File: src/rtl/stat_display_if.sv
// Bundles the statistics sources, source select, freeze control and the
// seven-segment drive lines shared by stat_display and whatever feeds it.
interface stat_display_if;
  logic [31:0] total;
  logic [31:0] conditional;
  logic [31:0] unconditional;
  logic [31:0] conditional_success;
  logic [31:0] load_use;
  logic [2:0]  sel;
  logic        freeze;
  logic [7:0]  an;
  logic [7:0]  seg;

  modport master (
    output total, conditional, unconditional, conditional_success, load_use,
    output sel, freeze,
    input  an, seg
  );

  modport slave (
    input  total, conditional, unconditional, conditional_success, load_use,
    input  sel, freeze,
    output an, seg
  );
endinterface

File: src/rtl/stat_display.sv
// Time-multiplexed 8-digit hex display of one selected 32-bit statistic.
// A snapshot is taken only at the frame boundary so a frame never tears;
// freeze holds the snapshot while the counters keep running. Segment and
// anode lines are active-low and registered, lagging idx/snap by one clock.
module stat_display #(
  parameter int unsigned SCAN_DIV = 100000,
  parameter bit          BLANK_LZ = 1'b1
) (
  input logic           clk,
  input logic           rst,
  stat_display_if.slave bus
);

  localparam int unsigned     DIV_W    = (SCAN_DIV > 2) ? $clog2(SCAN_DIV) : 1;
  localparam logic [DIV_W-1:0] DIV_LAST = DIV_W'(SCAN_DIV - 1);
  localparam logic [DIV_W-1:0] DIV_ONE  = DIV_W'(1);

  // Hex nibble to active-low {dp,g,f,e,d,c,b,a}; dp stays off.
  function automatic logic [7:0] hex_decode(input logic [3:0] nib);
    logic [7:0] code;
    case (nib)
      4'h0:    code = 8'hC0;
      4'h1:    code = 8'hF9;
      4'h2:    code = 8'hA4;
      4'h3:    code = 8'hB0;
      4'h4:    code = 8'h99;
      4'h5:    code = 8'h92;
      4'h6:    code = 8'h82;
      4'h7:    code = 8'hF8;
      4'h8:    code = 8'h80;
      4'h9:    code = 8'h90;
      4'hA:    code = 8'h88;
      4'hB:    code = 8'h83;
      4'hC:    code = 8'hC6;
      4'hD:    code = 8'hA1;
      4'hE:    code = 8'h86;
      4'hF:    code = 8'h8E;
      default: code = 8'hFF;
    endcase
    return code;
  endfunction

  // Position of the most significant nonzero nibble; 0 when the value is 0,
  // so digit 0 is never treated as a leading zero.
  function automatic logic [2:0] msn_pos(input logic [31:0] value);
    logic [2:0] pos;
    pos = 3'd0;
    for (int i = 1; i < 8; i++) begin
      pos = (value[4*i +: 4] != 4'h0) ? 3'(i) : pos;
    end
    return pos;
  endfunction

  logic [DIV_W-1:0] div_r;
  logic [2:0]       idx_r;
  logic [31:0]      snap_r;
  logic             inval_r;
  logic [7:0]       an_r;
  logic [7:0]       seg_r;

  logic             tick_s;
  logic             frame_end_s;
  logic [31:0]      src_s;
  logic             src_valid_s;
  logic [2:0]       msn_s;
  logic [3:0]       digit_s;
  logic [7:0]       an_next_s;
  logic [7:0]       seg_next_s;

  assign tick_s      = (div_r == DIV_LAST);
  assign frame_end_s = tick_s && (idx_r == 3'd7);
  assign msn_s       = msn_pos(snap_r);

  // Pick the counter named by sel; codes 5-7 have no source.
  always_comb begin
    src_s       = 32'h0;
    src_valid_s = 1'b0;
    case (bus.sel)
      3'd0:    begin src_s = bus.total;               src_valid_s = 1'b1; end
      3'd1:    begin src_s = bus.conditional;         src_valid_s = 1'b1; end
      3'd2:    begin src_s = bus.unconditional;       src_valid_s = 1'b1; end
      3'd3:    begin src_s = bus.conditional_success; src_valid_s = 1'b1; end
      3'd4:    begin src_s = bus.load_use;            src_valid_s = 1'b1; end
      default: begin src_s = 32'h0;                   src_valid_s = 1'b0; end
    endcase
  end

  // Scan divider and digit index; idx advances once per digit slot.
  always_ff @(posedge clk or posedge rst) begin
    if (rst) begin
      div_r <= '0;
      idx_r <= 3'd0;
    end else if (tick_s) begin
      div_r <= '0;
      idx_r <= idx_r + 3'd1;
    end else begin
      div_r <= div_r + DIV_ONE;
    end
  end

  // Frame-boundary snapshot of the selected counter, skipped while frozen.
  always_ff @(posedge clk or posedge rst) begin
    if (rst) begin
      snap_r  <= 32'h0;
      inval_r <= 1'b0;
    end else if (frame_end_s && !bus.freeze) begin
      snap_r  <= src_s;
      inval_r <= !src_valid_s;
    end
  end

  // Next anode/segment pattern for the digit currently being scanned.
  always_comb begin
    digit_s   = snap_r[{idx_r, 2'b00} +: 4];
    an_next_s = ~(8'h01 << idx_r);
    if (inval_r) begin
      seg_next_s = 8'hBF;
    end else if (BLANK_LZ && (idx_r > msn_s)) begin
      seg_next_s = 8'hFF;
    end else begin
      seg_next_s = hex_decode(digit_s);
    end
  end

  // Registered display drive, all segments and digits dark in reset.
  always_ff @(posedge clk or posedge rst) begin
    if (rst) begin
      an_r  <= 8'hFF;
      seg_r <= 8'hFF;
    end else begin
      an_r  <= an_next_s;
      seg_r <= seg_next_s;
    end
  end

  assign bus.an  = an_r;
  assign bus.seg = seg_r;

endmodule

File: src/flat_wrapper.sv
// flat-port wrapper written by rule: the top's interface ports become plain ports
module stat_display_flat 
#(
  parameter int unsigned SCAN_DIV = 100000,
  parameter bit          BLANK_LZ = 1'b1
)
  (clk, rst, bus_total, bus_conditional, bus_unconditional, bus_conditional_success, bus_load_use, bus_sel, bus_freeze, bus_an, bus_seg);
  stat_display_if bus_i ();
  input logic clk;
  input logic rst;
  input wire logic [$bits(bus_i.total)-1:0] bus_total;
  input wire logic [$bits(bus_i.conditional)-1:0] bus_conditional;
  input wire logic [$bits(bus_i.unconditional)-1:0] bus_unconditional;
  input wire logic [$bits(bus_i.conditional_success)-1:0] bus_conditional_success;
  input wire logic [$bits(bus_i.load_use)-1:0] bus_load_use;
  input wire logic [$bits(bus_i.sel)-1:0] bus_sel;
  input wire logic [$bits(bus_i.freeze)-1:0] bus_freeze;
  output wire logic [$bits(bus_i.an)-1:0] bus_an;
  output wire logic [$bits(bus_i.seg)-1:0] bus_seg;
  assign bus_i.total = bus_total;
  assign bus_i.conditional = bus_conditional;
  assign bus_i.unconditional = bus_unconditional;
  assign bus_i.conditional_success = bus_conditional_success;
  assign bus_i.load_use = bus_load_use;
  assign bus_i.sel = bus_sel;
  assign bus_i.freeze = bus_freeze;
  assign bus_an = bus_i.an;
  assign bus_seg = bus_i.seg;
  stat_display #(.SCAN_DIV(SCAN_DIV), .BLANK_LZ(BLANK_LZ)) u_core (.clk(clk), .rst(rst), .bus(bus_i));
endmodule
File: config.mk
export PLATFORM = asap7
export DESIGN_NAME = stat_display_flat
export DESIGN_NICKNAME = d
export VERILOG_FILES = /design/src/rtl/stat_display_if.sv /design/src/rtl/stat_display.sv /design/src/flat_wrapper.sv
export SDC_FILE = /design/constraint.sdc
export NUM_CORES = 1
export LEC_CHECK = 0
export BUFFER_PORTS_ARGS = -buffer_cell BUFx2_ASAP7_75t_R
export CAP_MARGIN = 40
export CORE_ASPECT_RATIO = 1.1
export CORE_MARGIN = 1
export CORE_UTILIZATION = 56
export CORNER = TC
export DETAILED_ROUTE_END_ITERATION = 7
export HOLD_SLACK_MARGIN = 5.0
export PLACE_DENSITY = 0.88
export RECOVER_POWER = 100
export SLEW_MARGIN = 40
export SYNTH_ARGS = -nofsm -noshare
export SYNTH_HDL_FRONTEND = slang
export SYNTH_SLANG_ARGS = --single-unit
File: constraint.sdc
# times in ps, capacitances in fF
create_clock -name clk -period 596 [get_ports clk]
set_clock_uncertainty 5 [all_clocks]
set_input_delay 89.4 -clock clk [delete_from_list [all_inputs] [get_ports clk]]
set_output_delay 89.4 -clock clk [all_outputs]
set_load 5 [all_outputs]
After elaboration in Yosys (flattened, before gate mapping)
Memories as Yosys holds them, arrays and structs flattened.
Index checks and enable logic that the tools add are counted.
{ "word_totals": {"mem_count": 1, "out_inout_bits": 16, "reg_bits": 69, "elab_cells": 44, "inputBits": 166, "romBits": 112} }
{ "mem_list": {"columns": ["memory", "words", "word_bits", "rd", "rd_clocked_by_memory_dff", "write_ports", "line_no", "text"], "rows": [
  ["(name not given)", 16, 7, 1, 0, 0, "stat_display.sv:21", "case (nib)"]
]} }
{ "classes": {"muxes": 12, "n_shift": 2, "magnitude_cmp": 1, "n_addsub": 2, "n_eq_ne": 6, "bitwise_logic": 1, "reduce_logical": 13} }
{ "ops": {"columns": ["cell", "n"], "rows": [
  ["$pmux W32 S5", 1],
  ["$shiftx A32 B6 Y4", 1],
  ["$reduce_bool A4 Y1", 7],
  ["$mux W3", 6],
  ["$add A17 B1 Y17 const B", 1],
  ["$eq A17 B17 Y1 const B", 1],
  ["$mux W17", 1],
  ["$mux W8", 2],
  ["$not A8 Y8", 1],
  ["$shl A1 B3 Y8 const A", 1],
  ["$eq A3 B2 Y1 const B", 2],
  ["$eq A3 B3 Y1 const B", 2],
  ["$reduce_or A5 Y1", 1],
  ["$add A3 B1 Y3 const B", 1],
  ["$eq A3 B1 Y1 const B", 1],
  ["$gt A3 B3 Y1", 1],
  ["$logic_not A3 Y1", 1],
  ["$logic_and A1 B1 Y1", 2],
  ["$logic_not A1 Y1", 2],
  ["$mux W1", 2]
]} }

Longest topological paths before layout
Gate-level depths: netlist of run 1.
{ "depth": {"ltp_word": 11, "depth_mapped": 9, "ltp_nobuf": 6} }

Worst setup path before layout of run 1
Ideal clock, no wire load.
{ "synth_path": {"path_type": "register to register", "start": "reg u_core.div_r[0]", "end": "reg u_core.snap_r[28]", "stages_incl_launch_ff": 10, "setup_ps": 18.8, "period_less_slack_ps": 354.7, "setup_slack_ps": 241.3, "required_ps": 572.2, "path_buffers": 4, "arrival_ps": 330.9, "cell_sequence": "DFFASRHQNx1 > OR5x1 > BUFx3 > OR4x1 > BUFx3 > OR4x1 > BUFx6f > BUFx12f > NAND2x1 > OA21x2"} }
{ "synth_via": {"elab_chain_len": 3} }
{ "synth_rtl": {"columns": ["item", "line_no", "text"], "rows": [
  ["start, declared", "stat_display.sv:54", "logic [DIV_W-1:0] div_r;"],
  ["start signal, assigned", "stat_display.sv:97", "div_r <= div_r + DIV_ONE;"],
  ["$eq A17 B17 Y1", "stat_display.sv:70", "assign tick_s = (div_r == DIV_LAST);"],
  ["$logic_and A1 B1 Y1", "stat_display.sv:71", "assign frame_end_s = tick_s && (idx_r == 3'd7);"],
  ["$logic_and A1 B1 Y1", "stat_display.sv:106", "end else if (frame_end_s && !bus.freeze) begin"],
  ["end signal, assigned", "stat_display.sv:107", "snap_r <= src_s;"],
  ["end, declared", "stat_display.sv:56", "logic [31:0] snap_r;"]
]} }
Every way passes these cells.
A chain may end at the register's enable or synchronous reset.

Worst setup path in the final report of run 1
{ "layout_path": {"start": "reg u_core.div_r[0]", "end": "reg u_core.snap_r[27]"} }
Same word-level chain as after synthesis.

==> run_results.csv, run 1 <==
group,metric,value,unit
power_and_ir_drop,p_leak,63.5,nW
global_routing,grt_pass1_vias,5602,
placed_design,dpl_cell_area,85.5,um^2
setup_path,start_kind,"flop",
floorplan,coreArea,119,um^2
clock_network,clock_sinks,68,
drt,ant_nets,0,
clock_network,cts_root_buf,"BUFx4",
power_and_ir_drop,power_frac_seq,0.400,
floorplan,rows,42,
power_and_ir_drop,p_sw_frac,0.301,
placed_design,dp_slack,168,ps
layout,multi_input_area,37.8,um^2
layout,fillers,601,
layout,register_area,25.8,um^2
power_and_ir_drop,p_clk_frac,0.320,
timing,maxSlewViolCount,0,
drt,routedWlPerCell,1.97,um
synth,synth_area_leader_cell,"DFFASRHQNx1",
setup_path,path_max_fanout,30,
placed_design,routabilityCongestion,0.566,
timing,min_period_over_period,0.835,
drt,drcViolationCount,0,
min_path,hold_class,"primary input to async pin",
synth,netlist.area_leader.share,0.378,
timing,finalSetupViolCount,0,
clock_network,cts_max_level,3,
synth,syn_inst,482,
clock_network,numCtsBuffers,9,
floorplan,die_w,12.5,um
drt,wl_m4,251,um
setup_path,rrSetupSlack,98,ps
timing,fin_ws,98.2,ps
clock_network,cts_post_setup_buffers_inserted,0,
power_and_ir_drop,comb_power_share,0.280,
synth,async_flop_share,1.00,
placed_design,placement.io_buffers,180,
clock_network,clkLatencyLatePin,63,ps
setup_path,crit_end,"u_core.snap_r[27]$_DFFE_PP0P_",
layout,fin_area,86.7,um^2
global_routing,grt_pass1_wl,2.53,mm
global_routing,grt_max_degree,33,
timing,fin_crit,498,ps
clock_network,ctsResizeCount,0,
drt,vias,5713,
power_and_ir_drop,switchingPower,89.3,uW
timing,fmax,2010,MHz
synth,synth_area_per_cell,0.141,um^2
global_routing,grt_util_all_layers,0.115,
setup_path,cp-end-kind,"flop",
setup_path,arrival,538,ps
global_routing,grt_overflow,0,
synth,yosysSeqAreaShare,0.378,
layout,final_util,0.730,
power_and_ir_drop,ir_worst_vdd,2.46,mV
run,max_cap_viol_count,0,
drt,drtIter0Drc,185,
setup_path,regToRegEndpoint,"u_core.snap_r[27]$_DFFE_PP0P_",
setup_path,critPathKind,"flop to flop",
layout,drive_gt1_frac,0.469,
setup_path,crit_start,"u_core.div_r[0]$_DFF_PP0_",
synth,synth_area_leaders,"DFFASRHQNx1 (38%), AO222x2 (7.4%), NAND2x1 (6.2%)",
layout,syn_to_final_growth,27.1,%
synth,synth_warnings,1,
power_and_ir_drop,powerDensity,3420,mW/mm^2
timing,relSlewSlack,0.525,
clock_network,cts_tree,"built",
synth,synth_common_cells,"DFFASRHQNx1 (68), NAND2x1 (48), AO21x1 (43)",
layout,diodes,0,
timing,hold_violations,0,
synth,ys_types,36,
setup_path,worst_ep_required_time,636,ps
placed_design,dp_hpwl,1.30,mm
drt,drt-m2-wl,482,um
synth,synth_seq_cells,68,
floorplan,initial_core_util,0.574,
setup_path,ff2ff_path_depth,8,
clock_network,ctsHoldBuffers,0,
status,outcome,"finished clean",
synth,syn_area,68.2,um^2
layout,finalNetCount,882,
clock_network,cts_buffer_depth,2,
drt,drt-total-wl,1.58,mm
power_and_ir_drop,totalPowerFinal,296,uW
drt,firstDrtPassIters,6,
floorplan,die_area,170,um^2
timing,worst_pin_slew,152,ps
synth,synth_top_flop_cell,"DFFASRHQNx1",
timing,setup-tns-final,0,ps
clock_network,clkSlewWorstSetupHoldPaths,22,ps
drt,m3_length,744,um
floorplan,die_height,13.6,um
timing,rsz0062_at_grt,"no",
synth,synth_most_common_cell,"DFFASRHQNx1",
floorplan,io_pins,182,
drt,viasPerCell,7.10,
setup_path,reg2reg_from,"u_core.div_r[0]$_DFF_PP0_",
power_and_ir_drop,cell_internal_pwr,207,uW
## stage by stage
| stage | std cells | hold slack [ps] |
|---|---|---|
| 3_5_place_dp | 789 | 52.8 |
| 3_3_place_gp | 783 | 51.6 |
| 4_1_cts | 805 | 27.6 |
| 6_report | 805 | 38.4 |
| 2_1_floorplan | 550 | 50.2 |
| 5_1_grt | 805 | 36.7 |
## state kept, by name, summed over array words and instances, names as in the netlist
signal          cells
u_core.bus.seg      7
u_core.idx_r        3
u_core.inval_r      1
u_core.bus.an       8
u_core.snap_r      32
u_core.div_r       17
## cells in the final DEF (no fill, tap or decap), drive strengths merged, types with 3 or more instances in the layout
cell	Yosys	final
AO222	29	29
INV	37	40
TIEHI	1	69
NAND2	48	48
OAI21	9	9
AO221	10	10
AND4	17	17
AO32	3	3
BUF	36	204
OR3	15	15
OR2	5	5
XOR2	6	6
NOR2	5	5
XNOR2	5	5
AO22	29	29
OA211	10	10
NOR3	3	3
DFFASRHQN	68	68
OA21	35	35
AND2	36	36
OR4	7	7
AO21	43	43
AND3	11	11
## routing by layer
| layer | vias to the layer above | GRT usage | share of wire |
|---|---|---|---|
| M6 | 0 | 0 | 0 |
| M4 | 99 | 0.0664 | 0.16 |
| M2 | 2958 | 0.224 | 0.30 |
| M3 | 456 | 0.226 | 0.47 |
| M7 | - | 0 | 0 |
| M5 | 0 | 0.0526 | 0.065 |
| M1 | 2200 | - | - |
## power by group through the flow
stage	clock network (mW)	registers, mW	logic, mW
2_1_floorplan	0	0.120	0.0578
3_5_place_dp	0	0.121	0.0833
4_1_cts	0.0951	0.118	0.0834
5_1_grt	0.0994	0.119	0.0867
3_3_place_gp	0	0.121	0.0808
6_report	0.0949	0.118	0.0828
## area by class of cell
class,count,share of cell area
Sequential cell,68,0.297
Tie cell,69,0.0348
Clock buffer,13,0.0178
Clock inverter,3,0.00252
Multi-Input combinational cell,340,0.436
Tap cell,84,0.0283
Timing Repair Buffer,191,0.165
Inverter,37,0.0187
## worst min-delay path by stage
stage                              start  depth (start not counted)                         to  slack (ps)
3_5_place_dp   u_core.div_r[0]$_DFF_PP0_                          0  u_core.div_r[0]$_DFF_PP0_          53
2_1_floorplan  u_core.div_r[0]$_DFF_PP0_                          0  u_core.div_r[0]$_DFF_PP0_          50
5_1_grt                              rst                          2  u_core.div_r[8]$_DFF_PP0_          37
6_report                             rst                          2  u_core.div_r[6]$_DFF_PP0_          38
4_1_cts                              rst                          2  u_core.div_r[8]$_DFF_PP0_          28
3_3_place_gp   u_core.div_r[0]$_DFF_PP0_                          0  u_core.div_r[0]$_DFF_PP0_          52
## critical path, cell delays in order (launching register included)
cell and delay (ps):
DFFASRHQNx1 78, OR5x1 73, OR4x1 73, OR4x1 46, BUFx2 40, BUFx2 66, BUFx16f 46, NAND2x1 16
OA21x2 24
## cell families (layout without fill, tap and decap cells)
family	Yosys count	in the layout	synth area share
compound gates	178	178	0.324
flops	68	68	0.378
buf+inv	73	244	0.0674
fa+ha+maj	1	1	0.00192
simple gates	150	150	0.202
xor+xnor	11	11	0.0259
other cells	1	69	0.000642
(Power assumes the default switching activity.)
==> run 2, diff against run 1 <==
--- a/config.mk
+++ b/config.mk
@@ -9,11 +9,11 @@
 export CAP_MARGIN = 40
 export CORE_ASPECT_RATIO = 1.1
 export CORE_MARGIN = 1
-export CORE_UTILIZATION = 56
+export CORE_UTILIZATION = 47
 export CORNER = TC
 export DETAILED_ROUTE_END_ITERATION = 7
 export HOLD_SLACK_MARGIN = 5.0
-export PLACE_DENSITY = 0.88
+export PLACE_DENSITY = 0.79
 export RECOVER_POWER = 100
 export SLEW_MARGIN = 40
 export SYNTH_ARGS = -nofsm -noshare
==> constraint.sdc (replaced) <==
# times in ps, capacitances in fF
create_clock -name clk -period 430 [get_ports clk]
set_clock_uncertainty 5 [all_clocks]
set_input_delay 64.5 -clock clk [delete_from_list [all_inputs] [get_ports clk]]
set_output_delay 64.5 -clock clk [all_outputs]
set_load 5 [all_outputs]
==> run 2 against run 1 <==
  * Final cell count is 0.87% higher
  * The flow now finishes with violations (max-capacitance violations, max-slew violations)
  * Worst hold slack improved by 3.7 ps
  * Combinational power grew 39%
  * Largest power group unchanged
  * Sequential power is 39% higher
==> run_results.csv, run 2 (synthesis gave the netlist of run 1 again) <==
group,metric,value,unit
setup_path,arrival,441,ps
setup_path,reg2reg_from,"u_core.div_r[9]$_DFF_PP0_",
layout,finalNetCount,881,
status,violations,"max-capacitance violations, max-slew violations",
layout,layout_commonest_cell,"BUFx2",
status,outcome,"complete, but fails checks",
layout,syn_to_final_growth,26.8,%
power_and_ir_drop,comb_power_share,0.288,
layout,largest_reg_flops,32,
min_path,whs_path_depth,3,
floorplan,die_area,197,um^2
clock_network,cts_post_setup_buffers_inserted,0,
min_path,worstHoldStart,"bus_conditional[16]",
timing,worst_pin_slew,434,ps
power_and_ir_drop,power_frac_seq,0.410,
timing,fin_crit,402,ps
drt,drtIter0Drc,153,
timing,finalSetupViolCount,0,
layout,diodes,0,
timing,rsz0062_at_grt,"no",
clock_network,ctsHoldBuffers,0,
timing,fmax,2490,MHz
layout,final_util,0.608,
clock_network,clkLatencyLatePin,62,ps
global_routing,grt_pass1_vias,5590,
timing,relSlewSlack,-0.358,
setup_path,regToRegEndpoint,"u_core.snap_r[26]$_DFFE_PP0P_",
clock_network,clock_sinks,68,
layout,drive_gt1_frac,0.468,
drt,drt-total-wl,1.63,mm
power_and_ir_drop,ir_worst_vdd,1.35,mV
min_path,hold_class,"primary input to flop",
clock_network,ctsResizeCount,0,
global_routing,grt_util_all_layers,0.104,
layout,fillers,751,
drt,vias,5686,
min_path,hold_path_end,"u_core.snap_r[16]$_DFFE_PP0P_",
power_and_ir_drop,cell_internal_pwr,279,uW
timing,min_period_over_period,0.934,
timing,maxSlewViolCount,49,
floorplan,die_height,14.6,um
placed_design,dp_hpwl,1.32,mm
clock_network,numCtsBuffers,9,
setup_path,cp-end-kind,"flop",
clock_network,cts_buffer_depth,2,
placed_design,dp_slack,46.6,ps
setup_path,critPathKind,"flop to flop",
placed_design,dpl_cell_area,85.0,um^2
run,max_cap_viol_count,1,
drt,ant_nets,0,
setup_path,worst_ep_required_time,469,ps
timing,hold_violations,0,
drt,wl_m4,212,um
layout,stdcell_count,812,
drt,drt-m2-wl,554,um
setup_path,path_max_fanout,66,
drt,firstDrtPassIters,4,
power_and_ir_drop,p_clk_frac,0.302,
global_routing,grt_max_degree,67,
layout,fin_area,86.4,um^2
setup_path,rrSetupSlack,28,ps
drt,m3_length,766,um
clock_network,cts_max_level,3,
timing,fin_ws,28.3,ps
global_routing,grt_overflow,0,
power_and_ir_drop,switchingPower,121,uW
global_routing,grt_pass1_wl,2.65,mm
drt,routedWlPerCell,2.00,um
drt,viasPerCell,7.00,
placed_design,routabilityCongestion,0.553,
setup_path,start_kind,"flop",
floorplan,die_w,13.5,um
layout,register_area,25.8,um^2
power_and_ir_drop,p_leak,62.4,nW
floorplan,coreArea,142,um^2
layout,largest-register,"u_core.snap_r",
clock_network,cts_tree,"built",
floorplan,io_pins,182,
floorplan,rows,46,
placed_design,dp_cells,796,
timing,setup-tns-final,0,ps
power_and_ir_drop,p_sw_frac,0.303,
placed_design,placement.io_buffers,180,
clock_network,clkSlewWorstSetupHoldPaths,21,ps
setup_path,ff2ff_path_depth,7,
layout,mostFrequentLayoutCells,"BUFx2 (189), TIEHIx1 (69), DFFASRHQNx1 (68), NAND2x1 (48), AO21x1 (43)",
power_and_ir_drop,powerDensity,4620,mW/mm^2
layout,multi_input_area,37.8,um^2
floorplan,initial_core_util,0.479,
drt,top_layer_used,"M5",
drt,drcViolationCount,0,
clock_network,cts_root_buf,"BUFx4",
[run 2: cell types whose count changed in the layout (fill, tap and decap cells not counted)]
cell	change
BUFx16f	-1
BUFx4f	-2
BUFx2	+1
BUFx3	+4
BUFx8	-2
INVx3	-2
BUFx6f	+1
[run 2: critical path, stage by stage (launching register included)]
cell and delay (ps):
DFFASRHQNx1 71, OR2x2 33, OR3x1 30, OR4x1 42, OR4x1 39, BUFx3 63
NAND2x1 38, OA21x2 28
[run 2: metal layers]
| layer | global-route usage | up-vias |
|---|---|---|
| M1 | - | 2198 |
| M2 | 0.216 | 3006 |
| M3 | 0.199 | 406 |
| M4 | 0.0515 | 76 |
| M5 | 0.0451 | 0 |
| M6 | 0 | 0 |
| M7 | 0 | - |
[run 2: area by class of cell]
cell class                 instances  share of cell area
multi-input combinational        340               0.437
sequential                        68               0.298
timing repair buffer             190               0.162
tie                               69              0.0349
tap                               92              0.0310
inverter                          37              0.0187
clock buffer                      15              0.0172
clock inverter                     1            0.000844
[run 2: how the worst max path moves through the flow]
stage / cells past startpoint / slack [ps] / startpoint / end
final: 7 / 28 / u_core.div_r[9]$_DFF_PP0_ / u_core.snap_r[26]$_DFFE_PP0P_
after global routing: 7 / 25 / u_core.div_r[9]$_DFF_PP0_ / u_core.snap_r[21]$_DFFE_PP0P_
after CTS: 6 / 44 / u_core.idx_r[1]$_DFFE_PP0P_ / u_core.bus.seg[3]$_DFF_PP1_
after detailed placement: 6 / 47 / u_core.idx_r[1]$_DFFE_PP0P_ / u_core.bus.seg[3]$_DFF_PP1_
after global placement: 6 / 56 / u_core.idx_r[1]$_DFFE_PP0P_ / u_core.bus.seg[3]$_DFF_PP1_
after floorplan: 9 / 75 / u_core.div_r[0]$_DFF_PP0_ / u_core.snap_r[28]$_DFFE_PP0P_
[run 2: power groups by stage]
stage | Combinational [mW] | Sequential, mW | Clock, mW
floorplan | 0.0800 | 0.166 | 0
global placement | 0.113 | 0.168 | 0
detailed placement | 0.115 | 0.168 | 0
CTS | 0.115 | 0.164 | 0.122
global route | 0.121 | 0.165 | 0.129
finish | 0.115 | 0.164 | 0.121
[run 2: per-stage QoR]
stage	total power [mW]	hold WS [ps]
finish	0.400	42.1
floorplan	0.246	50.2
CTS	0.401	30.7
global placement	0.281	52.0
global route	0.414	38.0
detailed placement	0.282	53.1
==> run 3, diff against run 2 <==
--- a/config.mk
+++ b/config.mk
@@ -9,11 +9,11 @@
 export CAP_MARGIN = 40
 export CORE_ASPECT_RATIO = 1.1
 export CORE_MARGIN = 1
-export CORE_UTILIZATION = 47
+export CORE_UTILIZATION = 56
 export CORNER = TC
 export DETAILED_ROUTE_END_ITERATION = 7
 export HOLD_SLACK_MARGIN = 5.0
-export PLACE_DENSITY = 0.79
+export PLACE_DENSITY = 0.88
 export RECOVER_POWER = 100
 export SLEW_MARGIN = 40
 export SYNTH_ARGS = -nofsm -noshare
==> constraint.sdc (replaced) <==
# times in ps, capacitances in fF
create_clock -name clk -period 480 [get_ports clk]
set_clock_uncertainty 5 [all_clocks]
set_input_delay 72 -clock clk [delete_from_list [all_inputs] [get_ports clk]]
set_output_delay 72 -clock clk [all_outputs]
set_load 5 [all_outputs]
==> run 3 against run 2 <==
  * The run still ends with max-capacitance violations, max-slew violations unresolved
  * Die area decreased by 14%
  * Cell area about the same
  * Critical path type unchanged
  * Critical path depth decreased by 1
  * Sequential share of layout area about the same
  * Clock power about the same
  * Routed wire length decreased by 3.6%
  * Clock-buffer cell count unchanged
  * Maximum frequency decreased by 6.6%
  * Setup slack improved by 22 ps
  * Sequential power decreased by 10%
  * Worst hold slack improved by 7.5 ps
  * Critical endpoint is now u_core.snap_r[27]$_DFFE_PP0P_
==> run_results.csv, run 3 (synthesis gave the netlist of run 1 again) <==
group,metric,value,unit
setup_path,critPathKind,"flop to flop",
status,violations,"max-capacitance violations, max-slew violations",
placed_design,dpl_cell_area,84.6,um^2
floorplan,die_height,13.6,um
run,max_cap_viol_count,1,
layout,largest-register,"u_core.snap_r",
setup_path,reg2reg_from,"u_core.div_r[0]$_DFF_PP0_",
setup_path,cp-end-kind,"flop",
setup_path,worst_ep_required_time,519,ps
layout,finalNetCount,880,
clock_network,clkSlewWorstSetupHoldPaths,21,ps
layout,drive_gt1_frac,0.467,
floorplan,die_w,12.5,um
setup_path,arrival,469,ps
layout,mostFrequentLayoutCells,"BUFx2 (187), TIEHIx1 (69), DFFASRHQNx1 (68), NAND2x1 (48), AO21x1 (43)",
clock_network,ctsResizeCount,0,
floorplan,die_area,170,um^2
placed_design,dp_hpwl,1.28,mm
timing,fin_ws,50.0,ps
power_and_ir_drop,ir_worst_vdd,3.25,mV
floorplan,rows,42,
clock_network,ctsHoldBuffers,0,
floorplan,initial_core_util,0.574,
layout,diodes,0,
floorplan,io_pins,182,
clock_network,cts_max_level,3,
setup_path,start_kind,"flop",
global_routing,grt_pass1_wl,2.54,mm
power_and_ir_drop,powerDensity,4310,mW/mm^2
setup_path,crit_start,"u_core.div_r[0]$_DFF_PP0_",
timing,maxSlewViolCount,50,
layout,layout_commonest_cell,"BUFx2",
placed_design,placement.io_buffers,180,
timing,fin_crit,430,ps
drt,drcViolationCount,0,
layout,largest_reg_flops,32,
layout,fillers,591,
layout,fin_area,86.3,um^2
setup_path,crit_end,"u_core.snap_r[27]$_DFFE_PP0P_",
drt,drtIter0Drc,204,
placed_design,dp_slack,80.0,ps
timing,finalSetupViolCount,0,
clock_network,clkLatencyLatePin,62,ps
floorplan,coreArea,119,um^2
global_routing,grt_util_all_layers,0.115,
global_routing,grt_pass1_vias,5656,
timing,worst_pin_slew,442,ps
status,outcome,"complete, but fails checks",
timing,setup-tns-final,0,ps
setup_path,ff2ff_path_depth,6,
drt,vias,5730,
timing,min_period_over_period,0.896,
global_routing,grt_overflow,0,
timing,rsz0062_at_grt,"no",
drt,routedWlPerCell,1.96,um
power_and_ir_drop,totalPowerFinal,372,uW
drt,viasPerCell,7.14,
clock_network,numCtsBuffers,9,
clock_network,cts_buffer_depth,2,
clock_network,cts_tree,"built",
timing,fmax,2330,MHz
clock_network,cts_post_setup_buffers_inserted,0,
layout,syn_to_final_growth,26.6,%
clock_network,cts_root_buf,"BUFx4",
power_and_ir_drop,p_leak,62.7,nW
timing,relSlewSlack,-0.382,
timing,hold_violations,0,
setup_path,rrSetupSlack,50,ps
setup_path,path_max_fanout,66,
drt,firstDrtPassIters,4,
min_path,hold_class,"primary input to flop",
setup_path,regToRegEndpoint,"u_core.snap_r[27]$_DFFE_PP0P_",
drt,ant_nets,0,
placed_design,routabilityCongestion,0.570,
clock_network,clock_sinks,68,
global_routing,grt_max_degree,67,
drt,drt-total-wl,1.57,mm
==> run 3: per-layer routing <==
metal  wire [um]  vias up  track usage  share of wire
M1             -     2195            -              -
M2           489     2983        0.235           0.31
M3           740      465        0.221           0.47
M4           248       85       0.0660           0.16
M5            91        2       0.0487          0.058
M6             0        0            0              0
M7             0        -            0              0
==> run 3: per-stage QoR <==
step | hold WS [ps] | cells | utilization
after global placement | 51.6 | 787 | 0.712
after CTS | 37.5 | 802 | 0.728
after floorplan | 50.2 | 550 | -
after detailed placement | 52.6 | 787 | 0.712
final | 49.6 | 802 | 0.727
after global routing | 47.5 | 802 | 0.727
==> run 3: how the worst min path moves through the flow <==
stage / end / slack [ps] / depth (start not counted) / startpoint
final: u_core.snap_r[16]$_DFFE_PP0P_ / 50 / 3 / bus_conditional[16]
after global routing: u_core.snap_r[5]$_DFFE_PP0P_ / 47 / 3 / bus_conditional[5]
after CTS: u_core.div_r[12]$_DFF_PP0_ / 38 / 2 / rst
after detailed placement: u_core.div_r[0]$_DFF_PP0_ / 53 / 0 / u_core.div_r[0]$_DFF_PP0_
after global placement: u_core.div_r[0]$_DFF_PP0_ / 52 / 0 / u_core.div_r[0]$_DFF_PP0_
after floorplan: u_core.div_r[0]$_DFF_PP0_ / 50 / 0 / u_core.div_r[0]$_DFF_PP0_
==> run 3: power by group <==
| group | internal, mW | leakage, nW | switching [mW] | total (mW) |
|---|---|---|---|---|
| Sequential | 0.139 | 12.0 | 0.00858 | 0.147 |
| Clock | 0.0688 | 2.30 | 0.0537 | 0.123 |
| Combinational | 0.0577 | 48.3 | 0.0449 | 0.103 |
==> run 3: final cells by class <==
type | count | area [um^2] | share of cell area
flip-flops and latches | 68 | 25.8 | 0.299
repair buffers | 189 | 13.9 | 0.161
tie cells | 69 | 3.02 | 0.0350
multi-input cells | 340 | 37.8 | 0.437
inverters | 37 | 1.62 | 0.0187
clock buffers | 15 | 1.82 | 0.0211
well taps | 84 | 2.45 | 0.0284
==> run 3: critical path: stages, from the launching register on <==
cell         delay (ps)
DFFASRHQNx1          79
OR5x1                74
OR4x1                73
OR4x1                50
BUFx6f               33
NAND2x1              32
OA21x2               26
